**src/rtl/imem_loader_if.sv**
```systemverilog
// imem_loader_if: loader byte stream, fetch read port and load status of the instruction memory
interface imem_loader_if #(
    parameter int ADDR_W = 5
);
    logic              ld_valid;
    logic [7:0]        ld_data;
    logic              ld_last;
    logic              ld_ready;
    logic [31:0]       fetch_addr;
    logic [31:0]       fetch_instr;
    logic              cpu_hold;
    logic              load_done;
    logic              load_err;
    logic [ADDR_W:0]   load_words;

    modport master (
        output ld_valid, ld_data, ld_last, fetch_addr,
        input  ld_ready, fetch_instr, cpu_hold, load_done, load_err, load_words
    );

    modport slave (
        input  ld_valid, ld_data, ld_last, fetch_addr,
        output ld_ready, fetch_instr, cpu_hold, load_done, load_err, load_words
    );
endinterface

```
**src/rtl/imem_loader.sv**
```systemverilog
// imem_loader: packs a byte stream into instruction memory words, holds the CPU until loaded, serves registered fetch reads; CHECKSUM_EN adds a trailing XOR checksum byte
module imem_loader #(
    parameter int DEPTH_WORDS = 32,
    parameter int ADDR_W      = 5
) (
    input logic          clk,
    input logic          reset,
    imem_loader_if.slave bus
);
`ifdef CHECKSUM_EN
    typedef enum logic [1:0] {LOAD, DONE, ERR, CHK} state_t;
    localparam state_t FIN = CHK;
    logic [7:0] csum;
`else
    typedef enum logic [1:0] {LOAD, DONE, ERR} state_t;
    localparam state_t FIN = DONE;
`endif
    state_t state, state_nx;
    logic [31:0] mem [DEPTH_WORDS];
    logic [31:0] instr;
    logic [23:0] shift;
    logic [1:0] byte_cnt;
    logic [ADDR_W:0] words;
    logic accept, full, load_acc;
    assign accept = bus.ld_valid & bus.ld_ready;
    // words never exceeds DEPTH_WORDS, a power of two, so the top bit marks a full memory
    assign full = words[ADDR_W];
    assign load_acc = accept & (state == LOAD) & ~full;
    always_ff @(posedge clk or posedge reset) begin
        if (reset) state <= LOAD;
        else state <= state_nx;
    end
    always_comb begin
        state_nx = state;
        if (accept && state == LOAD)
            state_nx = full || (bus.ld_last && byte_cnt != 2'd3) ? ERR : bus.ld_last ? FIN : LOAD;
`ifdef CHECKSUM_EN
        if (accept && state == CHK) state_nx = bus.ld_data == csum ? DONE : ERR;
`endif
    end
    always_comb begin
        bus.ld_ready  = state != DONE && state != ERR;
        bus.cpu_hold  = state != DONE;
        bus.load_done = state == DONE;
        bus.load_err  = state == ERR;
    end
    always_ff @(posedge clk or posedge reset) begin
        if (reset) begin
            byte_cnt <= '0;
            shift    <= '0;
            words    <= '0;
            instr    <= '0;
`ifdef CHECKSUM_EN
            csum     <= '0;
`endif
        end else begin
            if (load_acc) begin
                byte_cnt <= byte_cnt + 2'd1;
                if (byte_cnt == 2'd3) words <= words + 1'b1;
                else shift[8*byte_cnt +: 8] <= bus.ld_data;
`ifdef CHECKSUM_EN
                csum <= csum ^ bus.ld_data;
`endif
            end
            instr <= bus.fetch_addr[31:ADDR_W+2] == '0 ? mem[bus.fetch_addr[ADDR_W+1:2]] : '0;
        end
    end
    always_ff @(posedge clk)
        if (load_acc && byte_cnt == 2'd3) mem[words[ADDR_W-1:0]] <= {bus.ld_data, shift};
    assign bus.fetch_instr = instr;
    assign bus.load_words  = words;
endmodule
```
**src/flat_wrapper.sv**
```systemverilog
// flat-port wrapper written by rule: the top's interface ports become plain ports
module imem_loader_flat 
#(
    parameter int DEPTH_WORDS = 32,
    parameter int ADDR_W      = 5
)
  (clk, reset, bus_ld_valid, bus_ld_data, bus_ld_last, bus_fetch_addr, bus_ld_ready, bus_fetch_instr, bus_cpu_hold, bus_load_done, bus_load_err, bus_load_words);
  imem_loader_if #(.ADDR_W(ADDR_W)) bus_i ();
  input logic clk;
  input logic reset;
  input wire logic [$bits(bus_i.ld_valid)-1:0] bus_ld_valid;
  input wire logic [$bits(bus_i.ld_data)-1:0] bus_ld_data;
  input wire logic [$bits(bus_i.ld_last)-1:0] bus_ld_last;
  input wire logic [$bits(bus_i.fetch_addr)-1:0] bus_fetch_addr;
  output wire logic [$bits(bus_i.ld_ready)-1:0] bus_ld_ready;
  output wire logic [$bits(bus_i.fetch_instr)-1:0] bus_fetch_instr;
  output wire logic [$bits(bus_i.cpu_hold)-1:0] bus_cpu_hold;
  output wire logic [$bits(bus_i.load_done)-1:0] bus_load_done;
  output wire logic [$bits(bus_i.load_err)-1:0] bus_load_err;
  output wire logic [$bits(bus_i.load_words)-1:0] bus_load_words;
  assign bus_i.ld_valid = bus_ld_valid;
  assign bus_i.ld_data = bus_ld_data;
  assign bus_i.ld_last = bus_ld_last;
  assign bus_i.fetch_addr = bus_fetch_addr;
  assign bus_ld_ready = bus_i.ld_ready;
  assign bus_fetch_instr = bus_i.fetch_instr;
  assign bus_cpu_hold = bus_i.cpu_hold;
  assign bus_load_done = bus_i.load_done;
  assign bus_load_err = bus_i.load_err;
  assign bus_load_words = bus_i.load_words;
  imem_loader #(.DEPTH_WORDS(DEPTH_WORDS), .ADDR_W(ADDR_W)) u_core (.clk(clk), .reset(reset), .bus(bus_i));
endmodule
```
**config.mk**
```make
export PLATFORM = ihp-sg13g2
export DESIGN_NAME = imem_loader_flat
export DESIGN_NICKNAME = d
export VERILOG_FILES = /design/src/rtl/imem_loader_if.sv /design/src/rtl/imem_loader.sv /design/src/flat_wrapper.sv
export SDC_FILE = /design/constraint.sdc
export NUM_CORES = 1
export LEC_CHECK = 0
export ABC_AREA = 1
export BUFFER_PORTS_ARGS = -buffer_cell sg13g2_buf_2
export CAP_MARGIN = 20
export CORE_MARGIN = 20
export CORE_UTILIZATION = 45
export DETAILED_ROUTE_END_ITERATION = 12
export PLACE_DENSITY_LB_ADDON = 0.25
export SETUP_SLACK_MARGIN = 0.05
export SLEW_MARGIN = 20
export SYNTH_ARGS = -nofsm -noshare
export SYNTH_HDL_FRONTEND = slang
export SYNTH_SLANG_ARGS = --single-unit
```
**constraint.sdc**
```tcl
create_clock -name clk -period 1.5 [get_ports clk]
set_input_delay 0.075 -clock clk [delete_from_list [all_inputs] [get_ports clk]]
set_output_delay 0.075 -clock clk [all_outputs]
set_load 0.02 [all_outputs]
```
== Yosys cells after proc, flatten, opt, wreduce, memory -nomap -nowiden ==
Memory sizes are Yosys's and may differ from the RTL's.
Cells that the tools add are included.
Storage, ports and cells
  register bits after elaboration: 66
  memory bits (writable): 1024
  input port bits: 44
  output and inout port bits: 42
  word-level logic and storage cells: 37
  memories kept: 1
Memories
  u_core.mem: words 32, width 32, rd ports 1, clocked after Yosys merged registers in 0, wr ports 1, RTL line imem_loader.sv:19  | logic [31:0] mem [DEPTH_WORDS];
Cells by class
  $add $sub $neg: 3
  eq/ne operators: 6
  shift operators: 2
  multiplexer cells: 6
  bitwise gates (word level): 5
  reductions and logical operators: 9
Operators with widths (count)
  $neg A5 Y34: 1
  $shift A8 B34 Y24 const A: 1
  $shiftx A8 B34 Y24: 1
  $mux W32: 1
  $logic_not A25 Y1: 1
  $bwmux W24: 1
  $add A6 B1 Y6 const B: 1
  $eq A2 B2 Y1 const B: 2
  $logic_and A1 B1 Y1: 4
  $ne A2 B2 Y1 const B: 2
  $reduce_and A2 Y1: 2
  $and A1 B1 Y1: 3
  $mux W1: 3
  $add A2 B1 Y2 const B: 1
  $eq A2 B1 Y1 const B: 1
  $logic_not A2 Y1: 1
  $mux W2: 1
  $ne A2 B1 Y1 const B: 1
  $not A1 Y1: 2
  $logic_or A1 B1 Y1: 1

== Depth between registers and ports, before layout ==
Gate-level depths: netlist (run 1).
  depth after elaboration: 8
  depth in mapped cells: 12
  depth with buffers taken out: 9

== Least setup slack after synthesis (run 1) ==
No wires, ideal clock.
  path type: reg2reg
  start: register u_core.state[1]
  end: memory u_core.mem[9][0]
  setup time: 128 ps
  arrival: 1182 ps
  required time: 1372 ps
  path slack: 190 ps
  stages on the path, launching flop included: 12
  buffers on the path: 4
  period minus slack after synthesis: 1310 ps
  cells stage by stage: dfrbpq_1 -> buf_8 -> nor3_2 -> nand2_2 -> nor2_2 -> inv_4 -> nor3_1 -> buf_8 -> nand2_2 -> buf_16 -> buf_16 -> o21ai_1
Between the ends
  cells in the longest elaborated chain, start to end: 8
  elaborated cells between the ends (all ways): 10
  those cells by class: eq/ne (2); mux (2); bitwise (3); reduce/logical (3)
Ends and longest elaborated chain
  start, declared: RTL line imem_loader.sv:18  | state_t state, state_nx;
  start signal, assigned: RTL line imem_loader.sv:31  | else state <= state_nx;
  $ne A2 B1 Y1 / $ne A2 B2 Y1 (equally long branches): RTL line imem_loader.sv:42  | bus.ld_ready = state != DONE && state != ERR;
  $logic_and A1 B1 Y1: RTL line imem_loader.sv:42
  $and A1 B1 Y1: RTL line imem_loader.sv:25  | assign accept = bus.ld_valid & bus.ld_ready;
  $and A1 B1 Y1 (*) (2 in series): RTL line imem_loader.sv:28  | assign load_acc = accept & (state == LOAD) & ~full;
  $logic_and A1 B1 Y1 (*): RTL line imem_loader.sv:69  | if (load_acc && byte_cnt == 2'd3) mem[words[ADDR_W-1:0]] <= {bus.ld_data, shift};
  $mux W1 (*): RTL line imem_loader.sv:69
  $mux W1 (not written as such) (*): RTL line imem_loader.sv:69
  end, declared: RTL line imem_loader.sv:19
Mark *: on every way between the ends. The rest lies on a longest branch, timed or not.

== Worst setup path in the final report (run 1) ==
  start: register u_core.state[0]
  end: memory u_core.mem[8][24]
Same word-level chain as after synthesis.

==> reports/results.txt, run 1 <==
The flow ran to the end, but the final reports show violations. The count of cells in the finished layout, fillers not included, comes to 8,285. The overall die height was 521.5 um. The number of global-route vias before repair is 46,450, and the max-slew headroom at the worst pin is 80.89%. Measured along the x axis, the die boundary spans 521.5 um. Clock skew on the completed layout was measured at 14.04 ps.

Compared with the post-synthesis result, the final layout area differs by 22.80%. The pin count of the biggest net entering global routing came out at 17. Among all flip-flop cells after synthesis, the most frequent one is sg13g2_dfrbpq_1. For this block, the initial DRC count from the detailed router was 2,604. The worst setup path is captured at a flop.

In the final layout, the share of cells above drive strength 1 is 13.92%. CTS saw 1,090 sinks. A synthesized cell averages 16.29 um^2.

In this run the register-to-register setup slack is 30 ps. Summing all multi-input logic gate instances after layout gives 36,530 um^2. The H-tree was split into 5 levels.

For the finished layout, the period the worst path requires is 1472 ps. The floorplan step defined a die boundary enclosing 272,000 um^2. Across the run, the number of max-cap violations was 0. Dividing the final minimum period by the clock period gives 98.14%. For this run, design rule violations remaining after detail routing come to 0. Across the placement rows, the number of tap cells is 0.

The run gives 45.55% as the initial standard-cell utilization of the core. After technology mapping, the gate count stands at 6,405. After detailed routing, the average wire length per cell comes to 28.82 um.

The run gives 0 as the post-detailed-route count of antenna-violating nets. The kind of cell with the highest combined delay along the critical path is buffers and inverters. At the pin with the least slew margin, the transition time is 479.1 ps. Post-synthesis instance area: 104,300 um^2. For the minimum setup slack after placement, the log shows -265.6 ps. The run gives 1780 ps as the required time at the endpoint of the critical path. The maximum cell stage delay along the critical path works out to 180 ps. The worst setup path is launched from a flop. The final count of hold timing violations is 0. The clock transition time at the flip-flop clock pins of the worst setup and hold paths works out to 30 ps. Setup violations remaining at the end of the flow were counted as 0. The final weighted congestion of routability-driven global placement was 0.4829. By area the synthesized netlist is led by sg13g2_dfrbpq_1, sg13g2_nand2_1, sg13g2_o21ai_1. The count of buffers added on input and output ports is 83.

The standard cell with the maximum stage delay on the critical path is sg13g2_dfrbpq_2. The most common library cell in the layout ignoring fill and taps is sg13g2_nand2_1. The top achievable clock speed came out at 679.3 MHz. 0 antenna diodes ended up in the layout. The critical path goes through nor3_2, nand2_2, nor2_2, inv_4, nor3_2, buf_8, buf_1, nand2_2, buf_1, buf_8, buf_8, o21ai_1. In the layout the commonest cells are sg13g2_nand2_1, sg13g2_o21ai_1, sg13g2_dfrbpq_1, sg13g2_tiehi, sg13g2_nand3_1. For the max-fanout violation count, the log shows 1. The cell that appears most often on the critical path is sg13g2_buf_8. TritonCTS built the clock tree. Counting flops and latches in the post-synthesis netlist gives 1,090. Sequential fraction of the synthesis area: 51.17%.

86 I/O pins were placed. The final worst-path setup slack came out at 27.92 ps. The core region is 229,100 um^2. The total grt overflow is 0.

The largest fanout on the critical path is 8. The largest total area in the synthesized netlist belongs to sg13g2_dfrbpq_1. Once placement completed, the tool counted placed cells totaling 7,989. The checks that failed: fanout limit. For the overall power consumption, the log shows 0.07007 W.

The first global-routing pass estimated 347,300 um of wire. After synthesis, the netlist uses 26 different library cells. The type of the setup path with the least slack is reg2reg.

In the global route stage, overall resource usage came out at 10.97%. Across the VDD grid, the largest voltage drop is 21,730 uV. The sequential cells in the finished layout cover a total of 53,400 um^2. Row generation in the floorplan step produced 126 rows. For the worst-skew pair, the clock arrives at the later sink with an insertion delay of 420 ps. Setup repair after global routing could not meet its margin everywhere.

The data arrival time at the worst-slack endpoint came out at 1750 ps. In this run the biggest area consumer among cell types represents 51.17% of the synthesized area. The count of synthesis-stage warnings from yosys was 1. The fill cell total of the finished layout was 12,420; the areal power density over the cells was 546.8 nW/um^2. The TritonCTS buffer count was 186; the worst slack on hold paths was 102.1 ps. The number of buffers and inverters on the critical path is 6. The net count of the finished layout is 8,321. The number of antenna violations at the first check in global routing was 0. The worst hold path belongs to the class in2reg. For this design the static power due to leakage is 7165 nW. Final max-slew violation count: 0. The clock root buffer was sg13g2_buf_16. In the routed layout, each cell is associated on average with a via count of 5.695. The tools report the number of buffers between clock root and the deepest sink as 4. The run gives 5 as the length of the first detailed-routing pass in iterations.

The final route contains 47,180 vias. The tools report the total detailed-routing wirelength as 238,800 um. Detailed placement ended at an HPWL of 180,100 um.
[worst min-delay path: stages]
cell and delay, ps:
sg13g2_buf_2 50, sg13g2_nor4_1 30, sg13g2_nand4_1 40, sg13g2_nor2_1 50
sg13g2_buf_8 110, sg13g2_nand2_1 50, sg13g2_nor2b_1 50
[state kept, by name, indices dropped and copies added (netlist names)]
signal / count
u_core.bus.load_words: 6
u_core.mem: 1024
u_core.shift: 24
u_core.state: 2
u_core.bus.fetch_instr: 32
u_core.byte_cnt: 2
[where the power goes]
group / total (W) / internal (W) / switching (W)
Sequential: 0.0390 / 0.0390 / 0.000000737
Clock: 0.0284 / 0.0190 / 0.00940
Combinational: 0.00264 / 0.000954 / 0.00169
[final cells by class]
type	instances	share of cell area (%)
timing repair buffer	1257	15.02
clock buffer	196	6.938
tie	1024	5.800
multi-input combinational	4234	28.51
inverter	484	2.062
sequential	1090	41.67
[path summary, 6_finish.rpt]
check                                    from  cells past startpoint                    endpoint
setup / recovery              u_core.state[0]                     12           u_core.mem[8][24]
hold / removal             bus_fetch_addr[13]                      7   u_core.bus.fetch_instr[7]
setup reg to reg              u_core.state[0]                     12           u_core.mem[8][24]
hold reg to reg             u_core.mem[1][15]                      2           u_core.mem[1][15]
max in group asynchronous               reset                      5  u_core.bus.fetch_instr[14]
min in group asynchronous               reset                      3  u_core.bus.fetch_instr[24]
[per-layer routing]
layer   share of wire [%]  vias up  global-route usage [%]  wire [um]
Metal1                  -    24260                       -          -
Metal5              0.042        -                       0        101
Metal3                 44     1168                   18.07     106100
Metal4                3.7       13                  0.1166       8778
Metal2                 52    21740                   26.45     123800
[cell families after synthesis]
family / share of synthesized area [%]
AND/OR/NAND/NOR: 23.99
AO/OA/AOI/OAI: 10.78
flip-flops: 51.17
buffers and inverters: 14.01
XOR/XNOR: 0.04173
other: 0.006955
[metrics by stage]
| stage | utilization [%] | setup TNS (ps) | instance area (um^2) |
|---|---|---|---|
| floorplan | - | 0 | 111800 |
| global placement | 49.70 | -1174 | 113800 |
| detailed placement | 49.71 | -2432 | 113900 |
| CTS | 53.86 | 0 | 123400 |
| global route | 55.94 | -18160 | 128100 |
| finish | 55.94 | 0 | 128100 |
[synthesized netlist by cell type, types with 4 or more instances]
cell and n:
sg13g2_nor2b_1 65, sg13g2_nand2b_1 313, sg13g2_o21ai_1 1121, sg13g2_buf_4 9, sg13g2_buf_1 226, sg13g2_nor3_2 10
sg13g2_buf_8 55, sg13g2_dfrbpq_1 1090, sg13g2_nor4_1 4, sg13g2_nor2_1 227, sg13g2_nand2_2 155, sg13g2_buf_16 169
sg13g2_nand3b_1 147, sg13g2_a21oi_1 115, sg13g2_inv_1 483, sg13g2_nor3_1 20, sg13g2_nand2_1 1434, sg13g2_buf_2 137
sg13g2_nand3_1 611
[what timing repair did]
item / in CTS / in global routing
setup endpoints to repair: 322 / 928
resized for setup: 26 / 361
endpoints found under the hold margin: 39 / 0
hold buffers: 12 / 0
setup buffers: 20 / 75
pin swaps: 4 / 17
Power figures use the tool's default switching activity.
==> run 2, diff against run 1 <==
- clock period: 1.5 -> 1.9 ns (I/O delays scaled with it)
==> reports/results.txt, run 2 (synthesis gave the netlist of run 1 again) <==
The final clock period utilization by the worst path was 90.90% (-7.2 points); the final max-slew violation count was 0 (unchanged). The run gives 0 (unchanged) as the number of max-cap violations. Length in cells of the worst reg-to-reg path: 12 (unchanged). The clock transition time at the flip-flop clock pins of the worst setup and hold paths works out to 20 ps (about the same). The tools report the capture point of the worst reg-to-reg path as u_core.mem[27][29]. The logs give 2 (+1) for the max-fanout violation count and 8,146 (-2.1%) for the layout net count. The register-to-register path setup slack was 170 ps (+140 ps); the die width was 521.5 um (unchanged). The run gives 46,500 (-1.4%) as the total number of vias. The worst setup path is captured at a flop. In the layout the commonest cells are sg13g2_nand2_1, sg13g2_o21ai_1, sg13g2_dfrbpq_1, sg13g2_tiehi, sg13g2_buf_1.

The tools report the total detailed-routing wirelength as 232,900 um (-2.5%). The most common library cell in the layout ignoring fill and taps is sg13g2_nand2_1. The tools report the setup clock skew after layout as 16.78 ps (+2.735 ps). The global-route wire length before repair was 342,400 um (-1.4%). The die area came out at 272,000 um^2 (unchanged). The post-route DRC violation count is 0 (unchanged).

The transition time at the pin with the least slew margin is 498.7 ps (+19.58 ps), and the max-slew headroom at the worst pin is 80.11% (-0.78 points). The tools report the wire length on Metal4 as 8937 um (+1.8%). The tools report the fill cell total of the finished layout as 13,080 (+5.3%).

The total length of routed Metal3 wires is 105,900 um (-0.15%), and the final count of hold timing violations is 0 (unchanged). The minimum period implied by the final worst setup slack was 1727 ps (+255.0 ps). The flip-flop count of the largest register, all copies and words added is 1,024 (unchanged). The final reports fail on fanout limit. The TritonCTS buffer count came out at 186 (unchanged). The tools report the H-tree depth reported by CTS as 5 (unchanged). The accumulated negative setup slack was 0 ps (unchanged); the total grt overflow was 0 (unchanged). The area of all placed cells without fillers is 118,500 um^2 (-7.5%), and the average wire per standard cell is 28.71 um (-0.37%).

The proportion of layout cells with a drive suffix above 1 works out to 9.137% (-4.8 points). The tools report the post-detailed-route count of antenna-violating nets as 0 (unchanged). The number of setup violations in the final report came out at 0 (unchanged).

TritonCTS built the clock tree. Setup repair after global routing left no endpoint under its margin. The tools report the worst hold endpoint as u_core.mem[15][24]. The number of global-route vias before repair came out at 45,930 (-1.1%). The worst setup path is launched from a flop. The logs give 118,000 um (-4.7%) for the routed length on Metal2 and 7514 nW (+4.9%) for the leakage power of the design.

The worst hold path depth is 4 (-3), and the count of non-filler cells in the finished layout is 8,111 (-2.1%). Number of buffers between clock root and the deepest sink: 4 (unchanged). The total global-route track usage is 10.81% (-0.16 points), and the largest voltage drop on the vdd net is 28,760 uV (+32%).

The clock network latency to the later pin of the worst-skew pair was 430 ps (about the same). The areal power density over the cells came out at 465.6 nW/um^2 (-15%). The worst setup path is of the reg2reg kind. The data arrival time at the worst-slack endpoint is 2020 ps (+270 ps).

The post-placement cell count is 7,903 (-1.1%), and the core outline area is 229,100 um^2 (unchanged). Number of tapcells: 0 (unchanged). The tools report the top-level I/O count as 86 (unchanged). The tools report the placed wire-length estimate after detailed placement as 176,700 um (-1.9%). The CTS sink count is 1,090 (unchanged). DRC marker count from the first detailed-route iteration: 2,265 (-13%). The overall die height is 521.5 um (unchanged). The run gives 45.55% (unchanged) as the initial standard-cell utilization of the core. Via density per instance: 5.733 (+0.68%). The area of placed instances was 109,400 um^2 (-3.9%).

The startpoint identified for the worst hold timing path is bus_ld_data[0]. The length of the first detailed-routing pass in iterations is 7 (+2), and the number of antenna violations at the first check in global routing is 5 (+5). For the top achievable clock speed, the log shows 579.0 MHz (-15%).

The flow ran to the end, but the final reports show violations. The type of the most critical hold path is in2reg. The logs give 126 (unchanged) for the number of core rows and 2190 ps (+410 ps) for the required time at the endpoint of the critical path.

For the pin count of the biggest net entering global routing, the log shows 17 (unchanged). Startpoint of the lowest-slack register-to-register path: u_core.state[0]. The tools report the clock root buffer as sg13g2_buf_16. The area growth from synthesis to layout is 13.59%.

The largest fanout on the critical path is 8 (unchanged). The final weighted congestion of routability-driven global placement was 0.4759 (-1.4%). The overall power consumption is 0.05518 W (-21%).

Count of buffers from port buffering: 83 (unchanged).
==> run 2: cell count changes in the layout (fill, tap and decap cells not counted), moves of 37 or more <==
cell / change
sg13g2_nand2_2: -49
sg13g2_buf_16: -123
sg13g2_nand2_1: +49
sg13g2_buf_1: +182
sg13g2_buf_4: -37
sg13g2_buf_8: -194
==> run 2: cell type report <==
cell class	count	area, um^2	area share [%]
diodes	1	5.443	0.004592
clock buffers	196	8891	7.501
inverters	484	2640	2.227
multi-input cells	4234	36330	30.65
flip-flops and latches	1090	53400	45.05
tie cells	1024	7432	6.270
repair buffers	1082	9834	8.297
==> run 2: how the worst max path moves through the flow <==
stage                           start                         to  cells after the start
global placement    bus_fetch_addr[5]  u_core.bus.fetch_instr[2]                      8
floorplan                       reset  u_core.bus.fetch_instr[0]                      1
global route          u_core.state[0]         u_core.mem[13][14]                     11
finish                u_core.state[0]         u_core.mem[27][29]                     12
CTS                   u_core.state[0]         u_core.mem[27][29]                     12
detailed placement    u_core.state[0]         u_core.mem[27][29]                     12
==> run 2: metal layers <==
layer | share of wire (%) | vias to the layer above | global-route usage (%)
Metal1 | - | 23870 | -
Metal3 | 45 | 1072 | 18.06
Metal2 | 51 | 21550 | 25.64
Metal5 | 0.013 | - | 0
Metal4 | 3.8 | 12 | 0.2469
==> run 2: repair_timing <==
action | CTS | global route
hold buffers | 10 | 0
setup endpoints to repair | 1 | 15
pin swaps | 1 | 0
gates resized for setup | 0 | 4
endpoints found under the hold margin | 41 | 0
setup buffers | 1 | 0
==> run 2: per-stage QoR <==
stage	hold WS (ps)	worst slack [ps]	utilization [%]
global route	155.4	59.33	51.74
finish	239.7	172.9	51.74
global placement	273.9	67.79	47.78
detailed placement	278.6	25.44	47.78
floorplan	194.4	442.8	-
CTS	133.1	84.00	51.73
==> run 2: report_power, final <==
group / switching, W / total, W / internal (W)
registers: 0.00000112 / 0.0308 / 0.0308
logic: 0.00132 / 0.00197 / 0.000655
clock network: 0.00740 / 0.0224 / 0.0150
==> run 2: critical path, cell delays in order, from the launching register on <==
cell and delay [ps]:
sg13g2_dfrbpq_1 220, sg13g2_nor3_2 140, sg13g2_nand2_2 120, sg13g2_nor2_2 110
sg13g2_inv_4 50, sg13g2_nor2_1 70, sg13g2_buf_2 140, sg13g2_buf_1 110
sg13g2_nand2_1 120, sg13g2_buf_8 150, sg13g2_buf_1 110, sg13g2_buf_2 140
sg13g2_o21ai_1 110
==> run 3, diff against run 2 <==
- CELL_PAD_IN_SITES_DETAIL_PLACEMENT: default -> 1
- CELL_PAD_IN_SITES_GLOBAL_PLACEMENT: default -> 1
==> reports/results.txt, run 3 (synthesis gave the netlist of run 1 again) <==
The flow ran to the end, but the final reports show violations. The final reports fail on fanout limit. The largest voltage drop on the vdd net is 28,820 uV (+0.20%). The final clock period utilization by the worst path is 90.26% (-0.64 points), and the final max-slew violation count is 0 (unchanged). The DRC marker count from the first detailed-route iteration is 2,297 (+1.4%). The core outline area came out at 229,100 um^2 (unchanged). Cell repeated most along the worst path: sg13g2_buf_4. Total global-route track usage: 11.67% (+0.85 points). The run gives 140.7 ps (-98.99 ps) as the worst slack on hold paths. The tools report the pin count of the biggest net entering global routing as 17 (unchanged). Total grt overflow: 0 (unchanged). The logs give 272,000 um^2 (unchanged) for the die area and 6757 nW (-10%) for the leakage power of the design. Area of placed instances: 109,600 um^2 (+0.15%). The worst setup path is launched from a flop. The most common library cell in the layout ignoring fill and taps is sg13g2_nand2_1. The synthesis-to-layout area growth is 13.84%. Final weighted congestion of routability-driven global placement: 0.4604 (-3.3%).

For the top-level I/O count, the log shows 86 (unchanged). The top cell types in the final layout, fill and taps aside, are sg13g2_nand2_1, sg13g2_o21ai_1, sg13g2_dfrbpq_1, sg13g2_tiehi, sg13g2_nand3_1. The run gives 0 (unchanged) as the post-detailed-route count of antenna-violating nets. The proportion of layout cells with a drive suffix above 1 is 9.984% (+0.85 points). The worst setup path is captured at a flop. The run gives 2010 ps (about the same) as the data arrival time at the worst-slack endpoint. Standard cell with the maximum stage delay on the critical path: sg13g2_dfrbpq_1. The post-route DRC violation count was 0 (unchanged). The run gives 21.48 ps (+4.697 ps) as the setup clock skew after layout.

Setup repair after global routing could not meet its margin everywhere. The type of the most critical hold path is in2reg. The top achievable clock speed is 583.1 MHz (+0.71%).

The final count of hold timing violations was 0 (unchanged). The largest fanout on the critical path came out at 8 (unchanged). The average wire per standard cell works out to 31.09 um (+8.3%). Layout net count: 8,119 (-0.33%). The run gives 1,090 (unchanged) as the CTS sink count. The via density per instance was 5.736 (about the same). Maximum cell stage delay along the critical path: 190 ps (-30 ps). Type of the setup path with the least slack: reg2reg. The signal on the critical path passes through nor3_2, nand2_2, nor2_2, inv_4, nor3_1, buf_4, buf_4, nand2_2, buf_4, buf_2, buf_2, o21ai_1. The run gives 369,400 um (+7.9%) as the global-route wire length before repair. For the placed wire-length estimate after detailed placement, the log shows 191,400 um (+8.3%). The max-slew headroom at the worst pin is 80.11% (about the same), and the overall die height is 521.5 um (unchanged). Number of antenna violations at the first check in global routing: 5 (unchanged). The clock transition time at the flip-flop clock pins of the worst setup and hold paths is 30 ps (about the same), and the number of max-cap violations is 0 (unchanged). The logs give 2200 ps (about the same) for the required time at the endpoint of the critical path and 4 (unchanged) for the number of buffers between clock root and the deepest sink.

The die width came out at 521.5 um (unchanged). The count of non-filler cells in the finished layout is 8,084 (-0.33%). The number of setup violations in the final report is 0 (unchanged), and the count of buffers from port buffering is 83 (unchanged). The transition time at the pin with the least slew margin is 498.8 ps (+0.04888 ps).

In this run the clock root is driven by a sg13g2_buf_16. The number of tapcells came out at 0 (unchanged). Flip-flop count of the largest register, all copies and words added: 1,024 (unchanged).

The area of all placed cells without fillers was 118,800 um^2 (+0.22%). For the total number of vias, the log shows 46,370 (-0.29%). The max-fanout violation count was 1 (-1). The clock network latency to the later pin of the worst-skew pair is 440 ps (about the same), and the number of global-route vias before repair is 48,020 (+4.6%). Areal power density over the cells: 465.6 nW/um^2 (about the same).

The number of core rows was 126 (unchanged). The length of the first detailed-routing pass in iterations was 5 (-2); the minimum period implied by the final worst setup slack was 1715 ps (-12.20 ps). TritonCTS built the clock tree. For the TritonCTS buffer count, the log shows 186 (unchanged). The logs give 45.55% (unchanged) for the initial standard-cell utilization of the core and 7,870 (-0.42%) for the post-placement cell count. For the total detailed-routing wirelength, the log shows 251,300 um (+7.9%).

The H-tree depth reported by CTS is 5 (unchanged).
run 3: cell types whose count changed in the layout (fill, tap and decap cells not counted):
cell and change:
sg13g2_buf_8 +11, sg13g2_buf_4 +33, sg13g2_buf_2 +22, sg13g2_buf_1 -93, sg13g2_inv_2 +1, sg13g2_and2_2 -1, sg13g2_inv_1 -1, sg13g2_and2_1 +1
run 3: per-stage QoR:
step	TNS, ps	util, %	setup slack (ps)	total power [W]
global route	0	51.85	45.07	0.05647
global placement	0	47.84	60.61	0.03295
finish	0	51.86	185.1	0.05531
floorplan	0	-	442.8	0.03229
CTS	0	51.80	54.80	0.05534
detailed placement	-301.5	47.85	-123.5	0.03298
run 3: layer usage:
metal | vias to the layer above | global-route usage [%] | wire length, um
Metal4 | 8 | 0.2257 | 6609
Metal3 | 767 | 18.91 | 111400
Metal1 | 23810 | - | -
Metal5 | - | 0 | 60
Metal2 | 21790 | 28.41 | 133200
run 3: power by group:
| part | switching, W | internal [W] | total [W] |
|---|---|---|---|
| logic | 0.00136 | 0.000647 | 0.00201 |
| registers | 0.00000109 | 0.0308 | 0.0308 |
| clock network | 0.00748 | 0.0150 | 0.0225 |
| total | 0.00885 | 0.0465 | 0.0553 |
run 3: final cells by class:
cell class                 count  area, um^2
multi-input combinational   4234       36320
clock buffer                 196        8891
timing repair buffer        1055       10100
tie                         1024        7432
fill                       15630      110300
sequential                  1090       53400
antenna                        1       5.443
inverter                     484        2642
run 3: critical path: cells and delay by family, from the launching register on:
kind	cells	cell delay [ps]
compound gates	1	120
simple gates	5	520
buf+inv	6	740
flops	1	190
run 3: timing repair:
action | CTS | global route
resized for setup | 0 | 10
setup buffers | 0 | 7
hold endpoints to repair | 31 | 0
endpoints found under the setup margin | 0 | 50
hold buffers | 10 | 0
run 3: path summary, 6_finish.rpt:
| kind | startpoint | depth (start not counted) | slack (ps) | to |
|---|---|---|---|---|
| worst min-delay path | bus_fetch_addr[9] | 7 | 140 | u_core.bus.fetch_instr[3] |
| worst min register to register | u_core.mem[30][31] | 2 | 280 | u_core.mem[30][31] |
| max in group asynchronous | reset | 4 | 1160 | u_core.bus.fetch_instr[16] |
| worst max register to register | u_core.state[1] | 12 | 190 | u_core.mem[22][8] |
| min in group asynchronous | reset | 2 | 330 | u_core.state[1] |
| worst max-delay path | u_core.state[1] | 12 | 190 | u_core.mem[22][8] |
